### src/rtl/fetch_queue_pkg.sv
// Shared types for the PC-tagged fetch queue: fetch exception codes,
// branch-prediction info and the queue entry record.
package fetch_queue_pkg;

    localparam int FQ_XLEN      = 32;
    localparam int FQ_DEPTH_DEF = 4;

    typedef enum logic [3:0] {
        NO_EXCEPTION          = 4'd0,
        INSTR_ADDR_MISALIGNED = 4'd1,
        INSTR_ACCESS_FAULT    = 4'd2,
        ILLEGAL_INSTRUCTION   = 4'd3,
        INSTR_PAGE_FAULT      = 4'd4
    } exc_type_e;

    typedef struct packed {
        logic               taken;
        logic [FQ_XLEN-1:0] pc;
    } predict_info_t;

    typedef struct packed {
        logic [FQ_XLEN-1:0] pc;
        logic [FQ_XLEN-1:0] inst;
        logic               is_comp;
        exc_type_e          exc;
        predict_info_t      spec;
    } fq_entry_t;

    // An entry carrying any fetch exception fences further enqueues.
    function automatic logic fq_is_exc(input exc_type_e exc);
        return (exc != NO_EXCEPTION);
    endfunction

endpackage

### src/rtl/fq_storage.sv
// Circular register array for the fetch queue: one synchronous write port
// and one combinational read port.
module fq_storage #(
    parameter int DEPTH = 4,
    parameter int W     = 8,
    parameter int IW    = $clog2(DEPTH)
) (
    input  logic          clk_i,
    input  logic          rst_ni,
    input  logic          wr_en_i,
    input  logic [IW-1:0] wr_idx_i,
    input  logic [W-1:0]  wr_data_i,
    input  logic [IW-1:0] rd_idx_i,
    output logic [W-1:0]  rd_data_o
);

    logic [W-1:0] mem_r [DEPTH];

    // Entry registers; cleared on reset so the head never shows X.
    always_ff @(posedge clk_i or negedge rst_ni) begin
        if (!rst_ni) begin
            for (int i = 0; i < DEPTH; i++) begin
                mem_r[i] <= '0;
            end
        end else if (wr_en_i) begin
            mem_r[wr_idx_i] <= wr_data_i;
        end
    end

    // Head read straight from the array.
    always_comb begin
        rd_data_o = mem_r[rd_idx_i];
    end

endmodule

### src/rtl/fetch_queue.sv
// PC-tagged instruction queue between fetch and decode with throttle hint,
// exception fence and single-cycle flush. Optional FETCH_QUEUE_BYPASS_EN.
module fetch_queue
    import fetch_queue_pkg::*;
#(
    parameter int DEPTH     = FQ_DEPTH_DEF,
    parameter int AF_MARGIN = 1,
    parameter int XLEN      = FQ_XLEN
) (
    input  logic                   clk_i,
    input  logic                   rst_ni,
    input  logic                   flush_i,
    input  logic                   enq_valid_i,
    output logic                   enq_ready_o,
    input  logic [XLEN-1:0]        enq_pc_i,
    input  logic [XLEN-1:0]        enq_inst_i,
    input  logic                   enq_is_comp_i,
    input  exc_type_e              enq_exc_i,
    input  predict_info_t          enq_spec_i,
    output logic                   deq_valid_o,
    input  logic                   deq_ready_i,
    output logic [XLEN-1:0]        deq_pc_o,
    output logic [XLEN-1:0]        deq_inst_o,
    output logic                   deq_is_comp_o,
    output exc_type_e              deq_exc_o,
    output predict_info_t          deq_spec_o,
    output logic [$clog2(DEPTH):0] count_o,
    output logic                   almost_full_o,
    output logic                   fenced_o
);

    localparam int IW = $clog2(DEPTH);
    localparam int PW = IW + 1;
    localparam int EW = $bits(fq_entry_t);
    localparam logic [PW-1:0] AF_TH_C  = PW'(DEPTH - AF_MARGIN);
    localparam logic [PW-1:0] PTR_ONE_C = PW'(1);

    logic [PW-1:0] wr_ptr_r;
    logic [PW-1:0] rd_ptr_r;
    logic          fenced_r;
    logic          run_r;

    logic          empty_s;
    logic          full_s;
    logic [PW-1:0] count_s;
    logic          enq_fire_s;
    logic          deq_fire_s;
    logic          wr_en_s;
    logic          rd_adv_s;
    fq_entry_t     enq_entry_s;
    fq_entry_t     head_entry_s;
    logic [EW-1:0] rd_data_s;

    // Pack the incoming fetch fields into one entry.
    always_comb begin
        enq_entry_s         = '0;
        enq_entry_s.pc      = enq_pc_i;
        enq_entry_s.inst    = enq_inst_i;
        enq_entry_s.is_comp = enq_is_comp_i;
        enq_entry_s.exc     = enq_exc_i;
        enq_entry_s.spec    = enq_spec_i;
    end

    // Occupancy: wrap bit distinguishes full from empty at equal indices.
    always_comb begin
        empty_s       = (wr_ptr_r == rd_ptr_r);
        full_s        = (wr_ptr_r[IW-1:0] == rd_ptr_r[IW-1:0]) &&
                        (wr_ptr_r[IW] != rd_ptr_r[IW]);
        count_s       = wr_ptr_r - rd_ptr_r;
        count_o       = count_s;
        almost_full_o = (count_s >= AF_TH_C);
        fenced_o      = fenced_r;
        enq_ready_o   = run_r & ~full_s & ~fenced_r & ~flush_i;
        enq_fire_s    = enq_valid_i & enq_ready_o;
    end

    // Head selection and pointer-advance decisions.
    always_comb begin
        head_entry_s = fq_entry_t'(rd_data_s);
        deq_valid_o  = ~empty_s & ~flush_i;
        wr_en_s      = enq_fire_s;
        rd_adv_s     = 1'b0;
`ifdef FETCH_QUEUE_BYPASS_EN
        if (empty_s && !flush_i && run_r) begin
            // Empty queue: present the offered entry directly; store it only
            // if decode does not take it this cycle.
            head_entry_s = enq_entry_s;
            deq_valid_o  = enq_valid_i & ~fenced_r;
            wr_en_s      = enq_fire_s & ~deq_ready_i;
            rd_adv_s     = 1'b0;
        end else begin
            rd_adv_s = deq_valid_o & deq_ready_i;
        end
`else
        rd_adv_s = deq_valid_o & deq_ready_i;
`endif
        deq_fire_s = deq_valid_o & deq_ready_i;
    end

    // Head fields on the decode side.
    always_comb begin
        deq_pc_o      = head_entry_s.pc;
        deq_inst_o    = head_entry_s.inst;
        deq_is_comp_o = head_entry_s.is_comp;
        deq_exc_o     = head_entry_s.exc;
        deq_spec_o    = head_entry_s.spec;
    end

    // Pointers, fence and run flag; flush overrides any concurrent transfer.
    always_ff @(posedge clk_i or negedge rst_ni) begin
        if (!rst_ni) begin
            wr_ptr_r <= '0;
            rd_ptr_r <= '0;
            fenced_r <= 1'b0;
            run_r    <= 1'b0;
        end else if (flush_i) begin
            wr_ptr_r <= '0;
            rd_ptr_r <= '0;
            fenced_r <= 1'b0;
            run_r    <= 1'b1;
        end else begin
            run_r <= 1'b1;
            if (wr_en_s) begin
                wr_ptr_r <= wr_ptr_r + PTR_ONE_C;
            end
            if (rd_adv_s) begin
                rd_ptr_r <= rd_ptr_r + PTR_ONE_C;
            end
            if (enq_fire_s && fq_is_exc(enq_exc_i)) begin
                fenced_r <= 1'b1;
            end
        end
    end

    fq_storage #(
        .DEPTH (DEPTH),
        .W     (EW)
    ) u_storage (
        .clk_i     (clk_i),
        .rst_ni    (rst_ni),
        .wr_en_i   (wr_en_s),
        .wr_idx_i  (wr_ptr_r[IW-1:0]),
        .wr_data_i (enq_entry_s),
        .rd_idx_i  (rd_ptr_r[IW-1:0]),
        .rd_data_o (rd_data_s)
    );

endmodule

### config.mk
export PLATFORM = ihp-sg13g2
export DESIGN_NAME = fetch_queue
export DESIGN_NICKNAME = d
export VERILOG_FILES = /design/src/rtl/fetch_queue_pkg.sv /design/src/rtl/fq_storage.sv /design/src/rtl/fetch_queue.sv
export SDC_FILE = /design/constraint.sdc
export NUM_CORES = 1
export LEC_CHECK = 0
export ABC_AREA = 1
export BUFFER_PORTS_ARGS = -buffer_cell sg13g2_buf_2
export CORE_ASPECT_RATIO = 1.2
export CORE_MARGIN = 30
export CORE_UTILIZATION = 23
export CTS_BUF_LIST = sg13g2_buf_2 sg13g2_buf_4 sg13g2_buf_8
export DETAILED_ROUTE_END_ITERATION = 8
export PLACE_DENSITY = 0.49
export SLEW_MARGIN = 20
export SYNTH_ARGS = -nofsm -noshare
export SYNTH_HDL_FRONTEND = slang
export SYNTH_SLANG_ARGS = --single-unit
### constraint.sdc
create_clock -name clk_i -period 2 [get_ports clk_i]
set_input_delay 0.5 -clock clk_i [delete_from_list [all_inputs] [get_ports clk_i]]
set_output_delay 0.5 -clock clk_i [all_outputs]
set_load 0.005 [all_outputs]
==> results.cfg, run 1 <==
[run_status]
outcome = complete, no violations

[global_routing]
grt_usage = 0.0594
grtUsagemetal4 = 0
grt.busiest_layer = Metal2
grt_max_degree = 9
grt_pass1_vias = 18900
antenna_found_initial = 0
grt_pass1_wl_microns = 151000
metal2_usage = 0.146
overflow = 0
metal3_usage = 0.0955

[critical_path]
crit_path_start_kind = flip-flop
critPathKind = flip-flop to flip-flop
required_ns = 2.21
worst_path_dominant_cell_family = buffers and inverters
endpoint_kind = flip-flop
crit_path_top_delay_cell = dfrbpq_2
cp_cell_sequence = buf_1, nand2_2, buf_1, buf_1, buf_1, buf_1, buf_1, buf_1, buf_1, buf_1, buf_1, buf_1, buf_1, buf_1, buf_1, buf_1, buf_1, buf_1, buf_1, buf_2, xnor2_1, nand3_1, o21ai_1
path_max_fanout = 4
critical_path_buf_inv_count = 19
cpPeakStageDelay_ns = 0.21
cpMostUsedCell = buf_1
arrival_ns = 2.14

[routing]
first_iter_violations = 803
drtAntennaViolNets = 0
drc_errors = 0
drt-total-wl_microns = 104000
vias = 17600
vias_per_cell = 6.10
wl_per_cell_microns = 36.0
firstDrtPassIters = 6

[cts]
clkTransAtPathRegs_ns = 0.03
clkLatencyLatePin_ns = 0.34
cts_tree = built
h-tree-depth = 3
root_buffer = buf_8
cts_buffer_depth = 3
cts_buffers = 62
cts.sinks = 416

[die]
rows = 119
fp.dieW_microns = 437
tap_cells = 0
core_area_sq_mm = 0.169
die_height_microns = 512
io_pins = 216
dieArea_sq_mm = 0.224
initial_core_util = 0.231

[sta]
setup_ws_ns = 0.0683
drv_fanout = 0
post-route-period-util = 0.966
fin_crit_ns = 1.93
rsz0062_at_grt = yes
drv_slew = 0
max_clock_freq_mhz = 518
timing.final.hold_violations = 0
whs_ns = 0.292
skew_ns = 0.0146
max_slew_margin = 0.856
finalSetupViolations = 0
worstMarginPinSlew_ns = 0.362

[final_layout]
drive_gt1_frac = 0.275
final_common_cell = nand2_1
nNetsFinal = 2988
fin_util = 0.263
area_growth_pct = 13.4
fin_cells = 2886
layout_common_cells = nand2_1 (506), nand3_1 (420), dfrbpq_1 (414)
diodes = 0

[yosys]
synth.distinct_cells = 24
syn_inst = 2332
synth.area.top_cells = dfrbpq_1 (52%), nand3_1 (9.7%), nand2_1 (9.4%)
yosysTopAreaCellShare = 0.520
synth_area_leader_cell = dfrbpq_1
synth-seq-cells = 416
synth_fp_nets = 2439
yosysWarnings = 1
synth_area_sq_mm = 0.0392
syn-mean-instance-area_sq_um = 16.8
yosysSeqAreaShare = 0.520

[hold_path]
hp-class = flip-flop to flip-flop

[placement]
dp_hpwl_microns = 79600
place_congestion = 0.494
numPortBuffers = 215
place_inst = 2771
dp_slack_ns = -0.0423

[job]
cap_violations = 0

[pwr]
power_mw = 26.4
p_leak_nw = 8000
vdd_drop_max_v = 0.0177
p_per_area_mw_per_mm2 = 594
==> report_power, final <==
part | internal (mW) | total [mW] | switching (mW)
sequential | 14.0 | 14.8 | 0.841
combinational | 3.33 | 6.85 | 3.51
clock | 2.44 | 4.72 | 2.27
==> cell usage after synthesis (all sizes together) <==
master and instances:
nand2 828, nand3 420, dfrbpq 416, buf 210
o21ai 207, nor2 111, a22oi 102, inv 16
xnor2 7, nand4 5, a21oi 3, nor3 3
nand2b 1, nor2b 1, tiehi 1, xor2 1
==> logic make-up after synthesis <==
group / after synthesis / synth area share
flip-flops: 416 / 0.520
other: 1 / 0.000185
AO/OA/AOI/OAI: 312 / 0.0769
buffers and inverters: 226 / 0.0960
XOR/XNOR: 8 / 0.00296
AND/OR/NAND/NOR: 1369 / 0.304
==> tightest hold or removal path: cells and delay by family (launching register included) <==
family	cells	cell delay [ns]
flip-flops	1	0.18
AND/OR/NAND/NOR	2	0.08
==> final cells by class <==
cell class / instances / area, sq um
fill: 11700 / 125000
sequential: 416 / 20400
multi-input combinational: 1689 / 15000
timing repair buffer: 695 / 7320
clock buffer: 66 / 1560
inverter: 16 / 111
clock inverter: 3 / 20.0
tie: 1 / 7.26
==> what timing repair did <==
item / in CTS / in global routing
hold endpoints to repair: 0 / 0
pin swaps: 16 / 27
setup buffers: 35 / 19
hold buffers: 0 / 0
resized for setup: 93 / 71
setup endpoints to repair: 104 / 170
==> metal layers <==
layer   share of wire  up-vias  routed length [microns]
Metal5              0        -                        0
Metal4          0.010        0                     1090
Metal3           0.44      164                    45900
Metal2           0.55     8209                    56900
Metal1              -     9221                        -
==> worst paths after layout <==
| kind | cells past startpoint | from | slack [ns] | to |
|---|---|---|---|---|
| max | 23 | rd_ptr_r[0] | 0.07 | rd_ptr_r[2] |
| max in group asynchronous | 6 | rst_ni | 0.55 | u_storage.mem_r[343] |
| max reg2reg | 23 | rd_ptr_r[0] | 0.07 | rd_ptr_r[2] |
| min | 2 | u_storage.mem_r[10] | 0.29 | u_storage.mem_r[10] |
| min reg2reg | 2 | u_storage.mem_r[10] | 0.29 | u_storage.mem_r[10] |
| min in group asynchronous | 1 | rst_ni | 0.40 | u_storage.mem_r[266] |
==> stage by stage <==
step | instance area, sq um | TNS (ns)
global placement | 41400 | 0
CTS | 43800 | -0.391
floorplan | 39200 | 0
finish | 44400 | 0
detailed placement | 41400 | -0.227
global route | 44400 | -9.16
==> sequential cells by signal (all words and copies together), names as in the netlist <==
signal           cells
run_r                1
wr_ptr_r             3
u_storage.mem_r    408
fenced_o             1
rd_ptr_r             3
(Power assumes the default switching activity.)
==> run 2, diff against run 1 <==
--- a/config.mk
+++ b/config.mk
@@ -7,12 +7,13 @@
 export LEC_CHECK = 0
 export ABC_AREA = 1
 export BUFFER_PORTS_ARGS = -buffer_cell sg13g2_buf_2
+export CELL_PAD_IN_SITES_DETAIL_PLACEMENT = 0
+export CELL_PAD_IN_SITES_GLOBAL_PLACEMENT = 1
 export CORE_ASPECT_RATIO = 1.2
 export CORE_MARGIN = 30
 export CORE_UTILIZATION = 23
-export CTS_BUF_LIST = sg13g2_buf_2 sg13g2_buf_4 sg13g2_buf_8
 export DETAILED_ROUTE_END_ITERATION = 8
-export PLACE_DENSITY = 0.49
+export PLACE_DENSITY = 0.56
 export SLEW_MARGIN = 20
 export SYNTH_ARGS = -nofsm -noshare
 export SYNTH_HDL_FRONTEND = slang
==> run 2 against run 1 <==
Compared with the run above: non-clock buffer count down 45; clock power increased by 56%; die area unchanged; combinational power is 6.6% lower; total power up 8.5%; sequential cell count did not move; critical path depth shrank 16; worst hold slack worse by 0.0033 ns; critical endpoint is now deq_inst_o[9]; largest cell class unchanged; highest routed layer is now Metal5.
==> results.cfg, run 2 (synthesized netlist as in run 1, its figures left out) <==
[global_routing]
grt_pass1_wl_microns = 151000
grt_usage = 0.0598
overflow = 0
grt_max_degree = 9
grt_pass1_vias = 18900
antenna_found_initial = 2

[pwr]
p_comb_frac = 0.223
internal-power_mw = 21.7
p_leak_nw = 7990
switching_share = 0.243
p_sw_mw = 6.95
clkPwrFrac = 0.258
sequentialPowerShare = 0.519
p_per_area_mw_per_mm2 = 637
vdd_drop_max_v = 0.0239

[sta]
finalSetupViolations = 0
fin_tns_setup_ns = 0
max_clock_freq_mhz = 546
drv_fanout = 0
fin_crit_ns = 1.83
rsz0062_at_grt = yes
max_slew_margin = 0.845
skew_ns = 0.00852
timing.final.hold_violations = 0
drv_slew = 0
worstMarginPinSlew_ns = 0.388
post-route-period-util = 0.916

[critical_path]
critPathKind = flip-flop to output port
endpoint_kind = output port
required_ns = 1.50
crit_path_start_kind = flip-flop
path_max_fanout = 7
arrival_ns = 1.33

[placement]
numPortBuffers = 215
place_inst = 2765
dp_hpwl_microns = 81100
place_congestion = 0.497

[die]
initial_core_util = 0.231
die_height_microns = 512
rows = 119
tap_cells = 0
dieArea_sq_mm = 0.224
io_pins = 216
core_area_sq_mm = 0.169
fp.dieW_microns = 437

[cts]
clkLatencyLatePin_ns = 0.30
h-tree-depth = 3
cts_buffers = 61
cts_hold_buf = 0
cts.sinks = 416
clkTransAtPathRegs_ns = 0.03
cts_buffer_depth = 3
cts_tree = built
root_buffer = buf_16

[job]
cap_violations = 0

[routing]
drt-total-wl_microns = 105000
drtAntennaViolNets = 0
first_iter_violations = 543
firstDrtPassIters = 4
vias_per_cell = 6.08
wl_per_cell_microns = 36.9
vias = 17300
drc_errors = 0

[final_layout]
nNetsFinal = 2942
final_common_cell = nand2_1
drive_gt1_frac = 0.276
fin_cells = 2837
largest_register_ffs = 408
area_growth_pct = 14.9
regMostFlops = u_storage.mem_r
largestRegisters = u_storage.mem_r: 408 flops, rd_ptr_r: 3 flops, wr_ptr_r: 3 flops
layout_common_cells = nand2_1 (506), nand3_1 (420), dfrbpq_1 (414)
fill_cells = 11700
diodes = 0
fin_util = 0.266

[run_status]
outcome = complete, no violations

[hold_path]
hp-class = flip-flop to flip-flop
## run 2: cell types whose count changed in the layout (fill, tap and decap cells not counted), sizes merged
cell	delta
buf	-46
inv	-3
## run 2: power by group through the flow
stage / logic, mW / registers (mW) / clock network (mW)
after global routing: 7.22 / 15.0 / 7.77
after floorplan: 3.23 / 14.7 / 0
final: 6.40 / 14.9 / 7.38
after detailed placement: 6.19 / 15.0 / 0
after CTS: 6.36 / 14.9 / 7.47
after global placement: 6.19 / 14.9 / 0
## run 2: area by class of cell
type                            count  area, sq um  area share
Inverter                           16          122     0.00270
Timing Repair Buffer              650         6510       0.145
Multi-Input combinational cell   1689        15000       0.334
Clock buffer                       65         2950      0.0655
Sequential cell                   416        20400       0.453
Tie cell                            1         7.26    0.000161
## run 2: layer usage
| layer | vias to the layer above | wire length [microns] | track usage | part of all wire |
|---|---|---|---|---|
| Metal5 | - | 28 | 0 | 0.00027 |
| Metal2 | 7995 | 57000 | 0.144 | 0.54 |
| Metal3 | 119 | 47000 | 0.0988 | 0.45 |
| Metal1 | 9132 | - | - | - |
| Metal4 | 4 | 818 | 0 | 0.0078 |
## run 2: what timing repair did
| item | CTS | global route |
|---|---|---|
| gates cloned | 0 | 0 |
| setup endpoints to repair | 105 | 89 |
| setup buffers | 3 | 5 |
| pin swaps | 5 | 21 |
| gates resized for setup | 61 | 59 |
## run 2: stage by stage
stage,total power [mW],hold slack [ns],area (sq um),worst slack (ns)
finish,28.7,0.289,45000,0.169
global route,30.0,0.279,45000,-0.0150
CTS,28.7,0.280,44600,-0.0305
detailed placement,21.1,0.284,41400,0.0425
global placement,21.1,0.281,41400,0.0573
floorplan,18.0,0.271,39200,0.563
## run 2: final timing paths
kind / cells after the start / to / slack, ns / start
worst max-delay path: 7 / deq_inst_o[9] / 0.17 / rd_ptr_r[0]
worst min-delay path: 2 / u_storage.mem_r[181] / 0.29 / u_storage.mem_r[181]
worst max register to register: 11 / u_storage.mem_r[20] / 0.26 / rd_ptr_r[0]
worst min register to register: 2 / u_storage.mem_r[181] / 0.29 / u_storage.mem_r[181]
max in group asynchronous: 4 / u_storage.mem_r[195] / 0.91 / rst_ni
min in group asynchronous: 1 / u_storage.mem_r[113] / 0.50 / rst_ni
## run 2: worst max-delay path: stages, from the launching register on
cell and delay [ns]:
dfrbpq_2 0.25, nor2_2 0.11, buf_8 0.10, buf_4 0.13, buf_2 0.11, a22oi_1 0.12
o21ai_1 0.09, buf_2 0.11
==> run 3, diff against run 2 <==
--- a/config.mk
+++ b/config.mk
@@ -6,14 +6,14 @@
 export NUM_CORES = 1
 export LEC_CHECK = 0
 export ABC_AREA = 1
-export BUFFER_PORTS_ARGS = -buffer_cell sg13g2_buf_2
 export CELL_PAD_IN_SITES_DETAIL_PLACEMENT = 0
 export CELL_PAD_IN_SITES_GLOBAL_PLACEMENT = 1
 export CORE_ASPECT_RATIO = 1.2
 export CORE_MARGIN = 30
 export CORE_UTILIZATION = 23
 export DETAILED_ROUTE_END_ITERATION = 8
-export PLACE_DENSITY = 0.56
+export DONT_BUFFER_PORTS = 1
+export PLACE_DENSITY = 0.54
 export SLEW_MARGIN = 20
 export SYNTH_ARGS = -nofsm -noshare
 export SYNTH_HDL_FRONTEND = slang
==> run 3 against run 2 <==
Compared with the run above: core utilization is 1.6 points lower; clock power is 0.7% lower; count of clock-buffer cells in the layout stayed put; first-iteration DRC count is 44% higher; sequential share of layout area is 3.0 points higher; critical path type is now flip-flop to flip-flop.
==> results.cfg, run 3 (synthesized netlist as in run 1, its figures left out) <==
[final_layout]
nNetsFinal = 2703
drive_gt1_frac = 0.196
area_growth_pct = 7.80
regMostFlops = u_storage.mem_r
largest_register_ffs = 408
fin_util = 0.250
largestRegisters = u_storage.mem_r: 408 flops, rd_ptr_r: 3 flops, wr_ptr_r: 3 flops
final_common_cell = nand2_1
layout_common_cells = nand2_1 (506), nand3_1 (420), dfrbpq_1 (414)
fin_cells = 2599

[routing]
drc_errors = 0
firstDrtPassIters = 4
wl_per_cell_microns = 39.1
first_iter_violations = 781
vias_per_cell = 6.57
vias = 17100
drt-total-wl_microns = 102000
drtAntennaViolNets = 0

[placement]
dp_hpwl_microns = 73800
place_congestion = 0.492
dp_slack_ns = -0.547
numPortBuffers = 0
place_inst = 2467

[critical_path]
endpoint_kind = flip-flop
required_ns = 2.17
crit_path_start_kind = flip-flop
cp_cell_sequence = buf_1, xnor2_1, nand3_1, nand4_1, buf_4, buf_2, buf_2, nand2_2, nand2_1
critPathKind = flip-flop to flip-flop
reg2reg_from = rd_ptr_r[0]
cpMostUsedCell = buf_2
r2r_cells = 9
crit_path_top_delay_cell = nand3_1
startpoint = rd_ptr_r[0]
arrival_ns = 1.96
worst-r2r-setup-slack_ns = 0.21
cpPeakStageDelay_ns = 0.29
path_max_fanout = 8

[global_routing]
overflow = 0
grt_pass1_vias = 17800
grt_usage = 0.0564
grt_max_degree = 338
grt_pass1_wl_microns = 143000
antenna_found_initial = 1

[die]
core_area_sq_mm = 0.169
io_pins = 216
tap_cells = 0
rows = 119
die_height_microns = 512
dieArea_sq_mm = 0.224
initial_core_util = 0.231
fp.dieW_microns = 437

[sta]
fin_crit_ns = 1.79
post-route-period-util = 0.895
fin_tns_setup_ns = 0
setup_ws_ns = 0.210
finalSetupViolations = 0
skew_ns = 0.0169
max_clock_freq_mhz = 559
worstMarginPinSlew_ns = 0.534
drv_slew = 0
drv_fanout = 0
max_slew_margin = 0.787
timing.final.hold_violations = 0

[pwr]
power_mw = 27.3
p_per_area_mw_per_mm2 = 646
vdd_drop_max_v = 0.0156
p_leak_nw = 8130

[cts]
root_buffer = buf_16
cts_buffer_depth = 3
cts_buffers = 61
cts.sinks = 416
cts_hold_buf = 0
cts_tree = built
clkLatencyLatePin_ns = 0.31
h-tree-depth = 3
clkTransAtPathRegs_ns = 0.03

[hold_path]
whs_path_depth = 1
hp-class = input pin to flip-flop
hp-start = flush_i

[job]
cap_violations = 0

[run_status]
outcome = complete, no violations
## run 3: cell types whose count changed in the layout (fill, tap and decap cells not counted), moves of 2 or more
cell    before  now
buf_2      293   64
buf_16      70   67
buf_4       39   21
nor2_1     108  110
buf_1      265  299
nor2_2       3    1
buf_8       48   25
## run 3: metrics by stage
stage | area [sq um] | hold WS, ns
final | 42200 | 0.245
after global routing | 42200 | 0.156
after CTS | 41600 | 0.157
after detailed placement | 38500 | 0.284
after global placement | 38500 | 0.282
after floorplan | 39200 | 0.271
## run 3: routing by layer
layer   wire length (microns)  up-vias  track usage  part of all wire
Metal1                      -     8665            -                 -
Metal2                  55800     8188        0.141              0.55
Metal3                  44300      222       0.0892              0.44
Metal4                   1540        6     0.000295             0.015
Metal5                     30        -            0           0.00030
## run 3: worst max-delay path: cells and delay by family (launching register included)
kind / cells / cell delay [ns]
XOR/XNOR: 1 / 0.25
buffers and inverters: 4 / 0.65
flip-flops: 1 / 0.22
AND/OR/NAND/NOR: 4 / 0.52
## run 3: path summary, 6_finish.rpt
kind	to
worst max-delay path	u_storage.mem_r[165]
worst min-delay path	fenced_o
worst max register to register	u_storage.mem_r[165]
worst min register to register	u_storage.mem_r[182]
max in group asynchronous	u_storage.mem_r[0]
min in group asynchronous	u_storage.mem_r[368]
## run 3: layout make-up
cell class,instances,area [sq um]
fill,11700,127000
sequential,416,20400
multi-input combinational,1689,15000
timing repair buffer,411,3740
clock buffer,65,2950
inverter,16,116
tie,1,7.26
antenna,1,5.44
## run 3: repair_timing
item | in CTS | in global routing
resized for setup | 25 | 28
setup buffers | 1 | 7
gates cloned | 0 | 0
endpoints found under the setup margin | 218 | 73
pin swaps | 6 | 8
## run 3: power by group
| part | total (mW) | switching [mW] | internal, mW |
|---|---|---|---|
| logic | 5.09 | 3.10 | 1.98 |
| clock network | 7.33 | 2.60 | 4.72 |
| registers | 14.9 | 0.841 | 14.0 |
| total | 27.3 | 6.54 | 20.7 |
